--- src/rtl/traffic_request_conditioner.sv ---
// Pedestrian button conditioner and one-second time base for the traffic-light controller.
// Optional post-ack request hold-off is compiled in with `define REQ_HOLDOFF_EN.
module traffic_request_conditioner #(
    parameter int CLK_FREQ    = 1_000_000,
    parameter int DEBOUNCE_MS = 20,
    parameter int HOLDOFF_S   = 5
) (
    input  logic       clk,
    input  logic       rst,
    input  logic       btn_raw,
    input  logic       req_ack,
    output logic       btn_level,
    output logic       press_pulse,
    output logic       req_pending,
    output logic       sec_tick,
    output logic [7:0] press_cnt
);

    localparam int DB_CYCLES = CLK_FREQ * DEBOUNCE_MS / 1000;
    localparam int DB_W      = $clog2(DB_CYCLES + 1);
    localparam int TICK_W    = $clog2(CLK_FREQ);

`ifdef REQ_HOLDOFF_EN
    localparam int HO_W = $clog2(HOLDOFF_S + 1);

    typedef enum logic [1:0] {
        IDLE    = 2'd0,
        PENDING = 2'd1,
        HOLDOFF = 2'd2
    } state_t;
`else
    typedef enum logic [1:0] {
        IDLE    = 2'd0,
        PENDING = 2'd1
    } state_t;
`endif

    logic              s1_q, s1_d;
    logic              s2_q, s2_d;
    logic              btn_level_q, btn_level_d;
    logic              btn_level_prev_q, btn_level_prev_d;
    logic [DB_W-1:0]   db_cnt_q, db_cnt_d;
    logic [TICK_W-1:0] tick_cnt_q, tick_cnt_d;
    logic [7:0]        press_cnt_q, press_cnt_d;
    state_t            state_q, state_d;
`ifdef REQ_HOLDOFF_EN
    logic [HO_W-1:0]   ho_cnt_q, ho_cnt_d;
`endif

    // Synchroniser, debounce and edge detect
    always_comb begin
        s1_d             = btn_raw;
        s2_d             = s1_q;
        btn_level_prev_d = btn_level_q;
        btn_level_d      = btn_level_q;
        db_cnt_d         = '0;
        if (s2_q != btn_level_q) begin
            // The level flips one cycle after a full window of disagreement.
            if (db_cnt_q == DB_W'(DB_CYCLES)) begin
                btn_level_d = ~btn_level_q;
            end else begin
                db_cnt_d = db_cnt_q + 1'b1;
            end
        end
    end

    always_comb begin
        tick_cnt_d = tick_cnt_q + 1'b1;
        if (sec_tick) begin
            tick_cnt_d = '0;
        end
    end

    assign sec_tick    = (tick_cnt_q == TICK_W'(CLK_FREQ - 1));
    assign press_pulse = btn_level_q & ~btn_level_prev_q;
    assign btn_level   = btn_level_q;
    assign req_pending = (state_q == PENDING);
    assign press_cnt   = press_cnt_q;

    // Request FSM
    always_comb begin
        state_d     = state_q;
        press_cnt_d = press_cnt_q;
`ifdef REQ_HOLDOFF_EN
        ho_cnt_d    = ho_cnt_q;
`endif
        unique case (state_q)
            IDLE: begin
                if (press_pulse) begin
                    state_d = PENDING;
                    if (press_cnt_q != 8'hFF) begin
                        press_cnt_d = press_cnt_q + 8'd1;
                    end
                end
            end
            PENDING: begin
                if (req_ack) begin
`ifdef REQ_HOLDOFF_EN
                    state_d  = HOLDOFF;
                    ho_cnt_d = '0;
`else
                    state_d  = IDLE;
`endif
                end
            end
`ifdef REQ_HOLDOFF_EN
            HOLDOFF: begin
                if (sec_tick) begin
                    if (ho_cnt_q == HO_W'(HOLDOFF_S - 1)) begin
                        state_d = IDLE;
                    end else begin
                        ho_cnt_d = ho_cnt_q + 1'b1;
                    end
                end
            end
`endif
            default: begin
                state_d = IDLE;
            end
        endcase
    end

    always_ff @(posedge clk) begin
        if (rst) begin
            s1_q             <= 1'b0;
            s2_q             <= 1'b0;
            btn_level_q      <= 1'b0;
            btn_level_prev_q <= 1'b0;
            db_cnt_q         <= '0;
            tick_cnt_q       <= '0;
            press_cnt_q      <= '0;
            state_q          <= IDLE;
        end else begin
            s1_q             <= s1_d;
            s2_q             <= s2_d;
            btn_level_q      <= btn_level_d;
            btn_level_prev_q <= btn_level_prev_d;
            db_cnt_q         <= db_cnt_d;
            tick_cnt_q       <= tick_cnt_d;
            press_cnt_q      <= press_cnt_d;
            state_q          <= state_d;
        end
    end

`ifdef REQ_HOLDOFF_EN
    always_ff @(posedge clk) begin
        if (rst) begin
            ho_cnt_q <= '0;
        end else begin
            ho_cnt_q <= ho_cnt_d;
        end
    end
`endif

endmodule
--- config.mk ---
export PLATFORM = ihp-sg13g2
export DESIGN_NAME = traffic_request_conditioner
export DESIGN_NICKNAME = d
export VERILOG_FILES = /design/src/rtl/traffic_request_conditioner.sv
export SDC_FILE = /design/constraint.sdc
export NUM_CORES = 1
export LEC_CHECK = 0
export BUFFER_PORTS_ARGS = -buffer_cell sg13g2_buf_2
export CAP_MARGIN = 40
export CORE_ASPECT_RATIO = 0.8
export CORE_MARGIN = 20
export CORE_UTILIZATION = 30
export CTS_CLUSTER_DIAMETER = 50
export DETAILED_ROUTE_END_ITERATION = 10
export GPL_TIMING_DRIVEN = 0
export HOLD_SLACK_MARGIN = 0.1
export PLACE_DENSITY = 0.57
export SYNTH_ARGS = -nofsm -noshare
export SYNTH_HDL_FRONTEND = slang
export SYNTH_SLANG_ARGS = --single-unit
--- constraint.sdc ---
create_clock -name clk -period 1.45 [get_ports clk]
set_input_delay 0.29 -clock clk [delete_from_list [all_inputs] [get_ports clk]]
set_output_delay 0.29 -clock clk [all_outputs]
set_load 0.1 [all_outputs]
After elaboration in Yosys (flattened, before gate mapping)
Cells that the tools add are included.
{ "word_totals": {"ff_bits": 49, "input_bits": 4, "elab_cells": 31} }
{ "classes": {"n_addsub": 3, "n_eq_ne": 7, "n_mux": 3, "bitwise": 4, "n_reduce_logical": 6} }
{ "op_table": {"columns": ["operator", "n"], "rows": [
  ["$add 20x1->20 const B", 1],
  ["$eq 20x20->1 const B", 1],
  ["$add 15x1->15 const B", 1],
  ["$eq 15x15->1 const B", 1],
  ["$add 8x1->8 const B", 1],
  ["$ne 8x8->1 const B", 1],
  ["$mux 2", 2],
  ["$ne 2x2->1 const B", 2],
  ["$pmux 2 s2", 1],
  ["$reduce_and 2->1", 2],
  ["$not 1->1", 3],
  ["$reduce_and 3->1", 1],
  ["$reduce_or 3->1", 1],
  ["$eq 2x1->1 const B", 1],
  ["$logic_not 2->1", 1],
  ["$reduce_or 2->1", 1],
  ["$and 1x1->1", 1],
  ["$ne 1x1->1", 1]
]} }

Depth between registers and ports, before layout
Gate-level depths: netlist (run 1).
{ "depth": {"word_depth": 4, "ltp_mapped": 5, "depth_no_buf": 5} }

Worst setup path before layout (run 1)
No wires, ideal clock.
{ "synth_path": {"kind": "register -> register", "startpoint": "register btn_level_q (netlist: btn_level)", "endpoint": "register press_cnt_q[4] (netlist: press_cnt[4])", "setup_ns": 0.122, "arrival_time_ns": 1.644, "t_required_ns": 1.328, "setup_slack_ns": -0.316, "path_stages_with_launch": 6, "period_less_slack_ns": 1.766, "path_cell_list": "dfrbpq_1 nand2b_1 inv_1 nand3_1 nor4_1 mux2_1"} }
{ "synth_via": {"elab_chain_cells": 2} }
{ "synth_rtl": {"columns": ["item", "line_no", "text"], "rows": [
  ["start, declared", "40", "logic btn_level_q, btn_level_d;"],
  ["start signal, assigned", "136", "btn_level_q <= btn_level_d;"],
  ["$and 1x1->1", "75", "assign press_pulse = btn_level_q & ~btn_level_prev_q;"],
  ["named net press_pulse", "13", "output logic press_pulse,"],
  ["$reduce_and 3->1 (no line)", null, null],
  ["end signal, assigned", "140", "press_cnt_q <= press_cnt_d;"],
  ["end, declared", "44", "logic [7:0] press_cnt_q, press_cnt_d;"]
]} }
The timed path passes the listed nets, and every way through them passes these cells.
A chain may end at the register's enable or synchronous reset.

Worst setup path in the final report (run 1)
{ "layout_path": {"startpoint": "register tick_cnt_q[1]", "endpoint": "output port sec_tick"} }
{ "layout_via": {"elab_chain_cells": 1} }
{ "layout_rtl": {"columns": ["item", "line_no", "text"], "rows": [
  ["start, declared", "43", "logic [TICK_W-1:0] tick_cnt_q, tick_cnt_d;"],
  ["start signal, assigned", "139", "tick_cnt_q <= tick_cnt_d;"],
  ["$eq 20x20->1", "74", "assign sec_tick = (tick_cnt_q == TICK_W'(CLK_FREQ - 1));"],
  ["end, declared", "15", "output logic sec_tick,"]
]} }
Every way passes these cells.

==> results.sh, run 1 <==
export IMPL_wire_per_inst_um=19.5
export IMPL_synth_top_area_share_pct=54.1
export IMPL_switching_share_pct=14.0
export IMPL_hp_class="in2reg"
export IMPL_cts_sinks=48
export IMPL_grt_usage_pct=3.79
export IMPL_finalSetupViolations=2
export IMPL_area_delta_synth_final_pct=21.5
export IMPL_htree_levels=3
export IMPL_place_ws_ps=-275
export IMPL_antenna_found_initial=0
export IMPL_synth_warnings=1
export IMPL_synth_area_leaders="dfrbpq_1, xnor2_1, nor2_1"
export IMPL_boundaryPins=16
export IMPL_clock_latency_ps=230
export IMPL_p_clk_share_pct=24.1
export IMPL_syn_area_per_cell_um2=17.7
export IMPL_outcome="finished, violations left"
export IMPL_final_cells=353
export IMPL_fmax_mhz=651
export IMPL_hold_viol=0
export IMPL_n_antenna_cell=0
export IMPL_required_ps=1160
export IMPL_grt_max_degree=9
export IMPL_end_kind="output port"
export IMPL_tightest_slew_ps=441
export IMPL_cts_made_buffers=9
export IMPL_intPower_mw=2.09
export IMPL_clock_path_buffers=2
export IMPL_drt_total_wl_um=6890
export IMPL_multiInputGateArea_um2=1830
export IMPL_comb_power_share_pct=1.9
export IMPL_syn_area_um2=4350
export IMPL_gp_congestion=0.489
export IMPL_clkTransAtPathRegs_ps=50
export IMPL_worstPathCellList="and4_2 -> nand3_1 -> buf_1 -> nor4_2 -> buf_4 -> buf_16"
export IMPL_hpwlAfterDp_um=4890
export IMPL_crit_fanout=4
export IMPL_p_sw_mw=0.341
export IMPL_grt_overflow_total=0
export IMPL_grt_pass1_wl_um=11300
export IMPL_peakVddDrop_mv=6.34
export IMPL_dieArea_um2=25800
export IMPL_root_buffer="buf_4"
export IMPL_setup_tns_ps=-127
export IMPL_yosys_area_top_type="dfrbpq_1"
export IMPL_drt_pre_antenna_iters=4
export IMPL_period_needed_ps=1540
export IMPL_num_vias=1876
export IMPL_port_buffers=14
export IMPL_timing_final_crit_share_pct=106
export IMPL_ys_ff_latch=48
export IMPL_num_rows=27
export IMPL_slew_headroom_pct=82.4
export IMPL_rsz0062_at_grt="yes"
export IMPL_maxCapViolations=0
export IMPL_p_leak_nw=539
export IMPL_cp_slowest_cell="dfrbpq_2"
export IMPL_fin_util_pct=38.5
export IMPL_num_tap_cells=0
export IMPL_fin_ws_ps=-87.2
export IMPL_dp_cells=315
export IMPL_nets=352
export IMPL_skew_ps=3.97
export IMPL_violations="negative setup slack"
export IMPL_drc=0
export IMPL_drive_gt1_share_pct=12.2
export IMPL_ant_nets=0
export IMPL_cts_tree="done"
export IMPL_critical_path_startpoint_type="register"
export IMPL_drv_slew=0
export IMPL_critPathMaxStageDelay_ps=210
export IMPL_p_seq_share_pct=74.0
export IMPL_worstPathArrival_ps=1250
export IMPL_timing_hold_ws_ps=210
export IMPL_drt_iter0_drc=72
export IMPL_postSynthCellCount=246
export IMPL_filler_cell_count=890
export IMPL_crit_type="reg2out"
export IMPL_drv_fanout=0
export IMPL_core_area_um2=13700
export IMPL_routed_via_density=5.31
export IMPL_die_w_um=175
export IMPL_start_util_pct=31.7
export IMPL_synth_cell_types=26
export IMPL_ys_seq_area_share_pct=54.1
export IMPL_seqCellArea_um2=2360
export IMPL_pwr_density_cell_nw_per_um2=461
export IMPL_grt_pass1_vias=1879
export IMPL_fp_dieH_um=148
==> layout by cell type (no fill, tap or decap), types with 3 or more instances in the layout <==
cell type / count
tiehi: 48
dfrbpq_1: 42
buf_1: 39
nor2_1: 30
nor3_1: 23
xnor2_1: 22
buf_2: 18
nor4_1: 15
inv_1: 13
nand4_1: 12
buf_4: 12
nand3_1: 10
nand2_1: 10
xor2_1: 9
a21oi_1: 9
o21ai_1: 6
nor2b_1: 6
dfrbpq_2: 6
mux2_1: 4
nand2b_1: 3
and3_1: 3
==> synth_stat cells, drive strengths merged <==
library cell	instances
a21oi	9
buf	10
mux2	4
xnor2	22
tiehi	1
nand3	10
nor4	17
nand2b	3
nor2b	6
and4	3
nor2	30
nand2	10
inv	14
xor2	9
and3	4
or3	1
nor3	24
dfrbpq	48
o21ai	6
or4	2
nand4	12
and2	1
==> registers in the layout (all words and copies together), names as in the netlist <==
signal	cells
press_cnt	8
state_q	1
s2_q	1
btn_level	1
db_cnt_q	15
tick_cnt_q	20
btn_level_prev_q	1
s1_q	1
==> through the flow <==
stage	power (mW)	instance area, µm²
after global placement	1.87	4820
after detailed placement	1.87	4880
final	2.43	5290
after floorplan	1.86	4690
after global routing	2.52	5290
after CTS	2.46	5190
==> layer usage <==
layer   wire length [µm]  track usage, %
Metal2              3510            8.53
Metal3              3320            6.83
Metal4                55               0
Metal5                 0               0
==> cells by family after synthesis <==
group,after synthesis,share of synthesized area [%]
flops,48,54.1
mux,4,1.67
xor+xnor,31,10.3
compound gates,15,3.13
buf+inv,24,3.84
simple gates,123,26.8
other cells,1,0.167
==> cell type report <==
type / instances / area share [%]
plain buffers: 9 / 1.27
clock buffers: 16 / 3.43
inverters: 14 / 1.48
multi-input cells: 173 / 34.6
flip-flops and latches: 48 / 44.7
tie cells: 48 / 6.59
repair buffers: 45 / 7.90
==> final timing paths <==
path,from,to,slack (ps),cells after the start
max,tick_cnt_q[1]$_SDFF_PP0_,sec_tick,-90,6
min,btn_raw,s1_q$_SDFF_PP0_,210,2
max reg2reg,tick_cnt_q[1]$_SDFF_PP0_,tick_cnt_q[6]$_SDFF_PP0_,-40,13
min reg2reg,s1_q$_SDFF_PP0_,s2_q$_SDFF_PP0_,260,1
==> power by group through the flow <==
stage / Combinational [mW] / Sequential [mW] / Clock [mW]
after floorplan: 0.0311 / 1.83 / 0
after global placement: 0.0390 / 1.83 / 0
after detailed placement: 0.0414 / 1.83 / 0
after CTS: 0.0420 / 1.80 / 0.613
after global routing: 0.0549 / 1.80 / 0.666
final: 0.0467 / 1.80 / 0.586
==> worst max-delay path: cells and delay by family (launching register included) <==
kind / cells / cell delay [ps]
AND/OR/NAND/NOR: 3 / 470
buffers and inverters: 3 / 340
flip-flops: 1 / 210
==> what timing repair did <==
item | in CTS | in global routing
resized for setup | 10 | 8
setup endpoints to repair | 18 | 11
setup buffers | 14 | 11
hold buffers | 0 | 0
pin swaps | 4 | 5
(Power assumes the default switching activity.)
==> run 2: changes to the inputs <==
--- a/config.mk
+++ b/config.mk
@@ -15,6 +15,7 @@
 export GPL_TIMING_DRIVEN = 0
 export HOLD_SLACK_MARGIN = 0.1
 export PLACE_DENSITY = 0.57
+export REMOVE_ABC_BUFFERS = 1
 export SYNTH_ARGS = -nofsm -noshare
 export SYNTH_HDL_FRONTEND = slang
 export SYNTH_SLANG_ARGS = --single-unit
==> run 2 against run 1 <==
The run now ends clean. Fmax increased by 9.9%. First-iteration DRC count up 58%. Wire length decreased by 6.4%. Sequential cell count did not move. Total power shrank 3.3%. Via count down 1.3%. Cell count down 5.1%. Combinational power down 5.6%. Largest power group unchanged.
==> results.sh, run 2 (same netlist as run 1, synthesis figures left out) <==
export IMPL_boundaryPins=16
export IMPL_wire_per_inst_um=19.2
export IMPL_end_kind="output port"
export IMPL_cts_tree="done"
export IMPL_r2r_slack_ps=130
export IMPL_n_antenna_cell=0
export IMPL_largest_reg_flops=20
export IMPL_timing_final_crit_share_pct=96.5
export IMPL_switching_share_pct=13.4
export IMPL_grt_usage_pct=3.47
export IMPL_timing_hold_ws_ps=212
export IMPL_drv_slew=0
export IMPL_critPathMaxStageDelay_ps=210
export IMPL_intPower_mw=2.04
export IMPL_placed_cell_area_um2=4820
export IMPL_rsz0062_at_grt="yes"
export IMPL_total_power_mw=2.36
export IMPL_gp_congestion=0.507
export IMPL_worstPathArrival_ps=1110
export IMPL_path_depth=5
export IMPL_num_rows=27
export IMPL_worstPathCellList="and4_2 -> nand3_1 -> nor4_2 -> buf_2 -> buf_16"
export IMPL_ant_nets=0
export IMPL_hold_buffers=0
export IMPL_p_leak_nw=549
export IMPL_peakVddDrop_mv=3.92
export IMPL_routed_via_density=5.53
export IMPL_fin_util_pct=37.4
export IMPL_drt_iter0_drc=114
export IMPL_htree_levels=3
export IMPL_required_ps=1160
export IMPL_r2r_cells=6
export IMPL_setup_tns_ps=0
export IMPL_cts_made_buffers=9
export IMPL_path_buf_inv=2
export IMPL_fin_area_um2=5130
export IMPL_pwr_density_cell_nw_per_um2=459
export IMPL_die_w_um=175
export IMPL_maxCapViolations=0
export IMPL_drt_total_wl_um=6440
export IMPL_critical_path_startpoint_type="register"
export IMPL_outcome="finished, final reports clean"
export IMPL_p_clk_share_pct=21.5
export IMPL_core_area_um2=13700
export IMPL_fp_dieH_um=148
export IMPL_period_needed_ps=1400
export IMPL_fmax_mhz=715
export IMPL_grt_pass1_wl_um=10400
export IMPL_drive_gt1_share_pct=11.0
export IMPL_top_register="tick_cnt_q"
export IMPL_cp_slowest_cell="dfrbpq_2"
export IMPL_num_vias=1852
export IMPL_start_util_pct=31.7
export IMPL_clock_latency_ps=230
export IMPL_hold_viol=0
export IMPL_mostFrequentLayoutCells="tiehi, dfrbpq_1, nor2_1, buf_1, nor3_1"
export IMPL_comb_power_share_pct=1.9
export IMPL_hpwlAfterDp_um=4720
export IMPL_clkTransAtPathRegs_ps=40
export IMPL_port_buffers=15
export IMPL_wl_metal3_um=3280
export IMPL_antenna_found_initial=0
export IMPL_hold_depth=2
export IMPL_cts_sinks=48
export IMPL_clock_path_buffers=2
export IMPL_crit_fanout=4
export IMPL_metal4_length_um=119
export IMPL_hp_class="in2reg"
export IMPL_skew_ps=7.06
export IMPL_slew_headroom_pct=82.7
export IMPL_drt_pre_antenna_iters=4
export IMPL_drc=0
export IMPL_nets=341
export IMPL_num_tap_cells=0
export IMPL_area_delta_synth_final_pct=17.9
export IMPL_drv_fanout=0
export IMPL_tightest_slew_ps=434
export IMPL_final_common_cell="tiehi"
export IMPL_critical_path_top_delay_family="simple AND/OR/NAND/NOR gates"
export IMPL_grt_max_degree=9
export IMPL_finalSetupViolations=0
export IMPL_grt_pass1_vias=1900
export IMPL_root_buffer="buf_4"
export IMPL_crit_type="reg2out"
export IMPL_drt_metal2_wl_um=3050
export IMPL_p_sw_mw=0.315
export IMPL_dieArea_um2=25800
export IMPL_p_seq_share_pct=76.6
export IMPL_grt_overflow_total=0
-- run 2: changes by cell type in the layout (fill, tap and decap cells not counted), sizes merged --
cell,delta
buf,-18
-- run 2: cell type report --
| class | count | area [µm²] |
|---|---|---|
| tie | 48 | 348 |
| multi-input combinational | 173 | 1820 |
| sequential | 48 | 2360 |
| fill | 886 | 8590 |
| timing repair buffer | 43 | 385 |
| clock buffer | 9 | 131 |
| inverter | 14 | 76.2 |
-- run 2: what timing repair did --
action	in CTS	in global routing
pin swaps	3	4
gates resized for setup	8	6
setup endpoints to repair	3	10
endpoints found under the hold margin	0	0
setup buffers	7	9
-- run 2: final timing paths --
path / endpoint / start
max: sec_tick / tick_cnt_q[2]$_SDFF_PP0_
min: s1_q$_SDFF_PP0_ / btn_raw
max reg2reg: tick_cnt_q[17]$_SDFF_PP0_ / tick_cnt_q[6]$_SDFF_PP0_
min reg2reg: s2_q$_SDFF_PP0_ / s1_q$_SDFF_PP0_
-- run 2: routing by layer --
metal   global-route usage (%)  share of wire (%)  vias to the layer above
Metal2                    7.28                 47                      802
Metal1                       -                  -                     1024
Metal3                    6.63                 51                       26
Metal5                       0                  0                        -
Metal4                       0                1.8                        0
-- run 2: metrics by stage --
stage          setup WS, ps  cells
6_report               50.9    335
5_1_grt               -36.6    335
4_1_cts                3.40    326
3_5_place_dp          -33.2    310
3_3_place_gp           -583    298
2_1_floorplan          -532    283
-- run 2: power groups by stage --
stage	sequential, mW	clock [mW]	combinational, mW
after floorplan	1.83	0	0.0238
after global placement	1.83	0	0.0368
after detailed placement	1.83	0	0.0411
after CTS	1.80	0.533	0.0428
after global routing	1.80	0.571	0.0529
final	1.80	0.506	0.0441
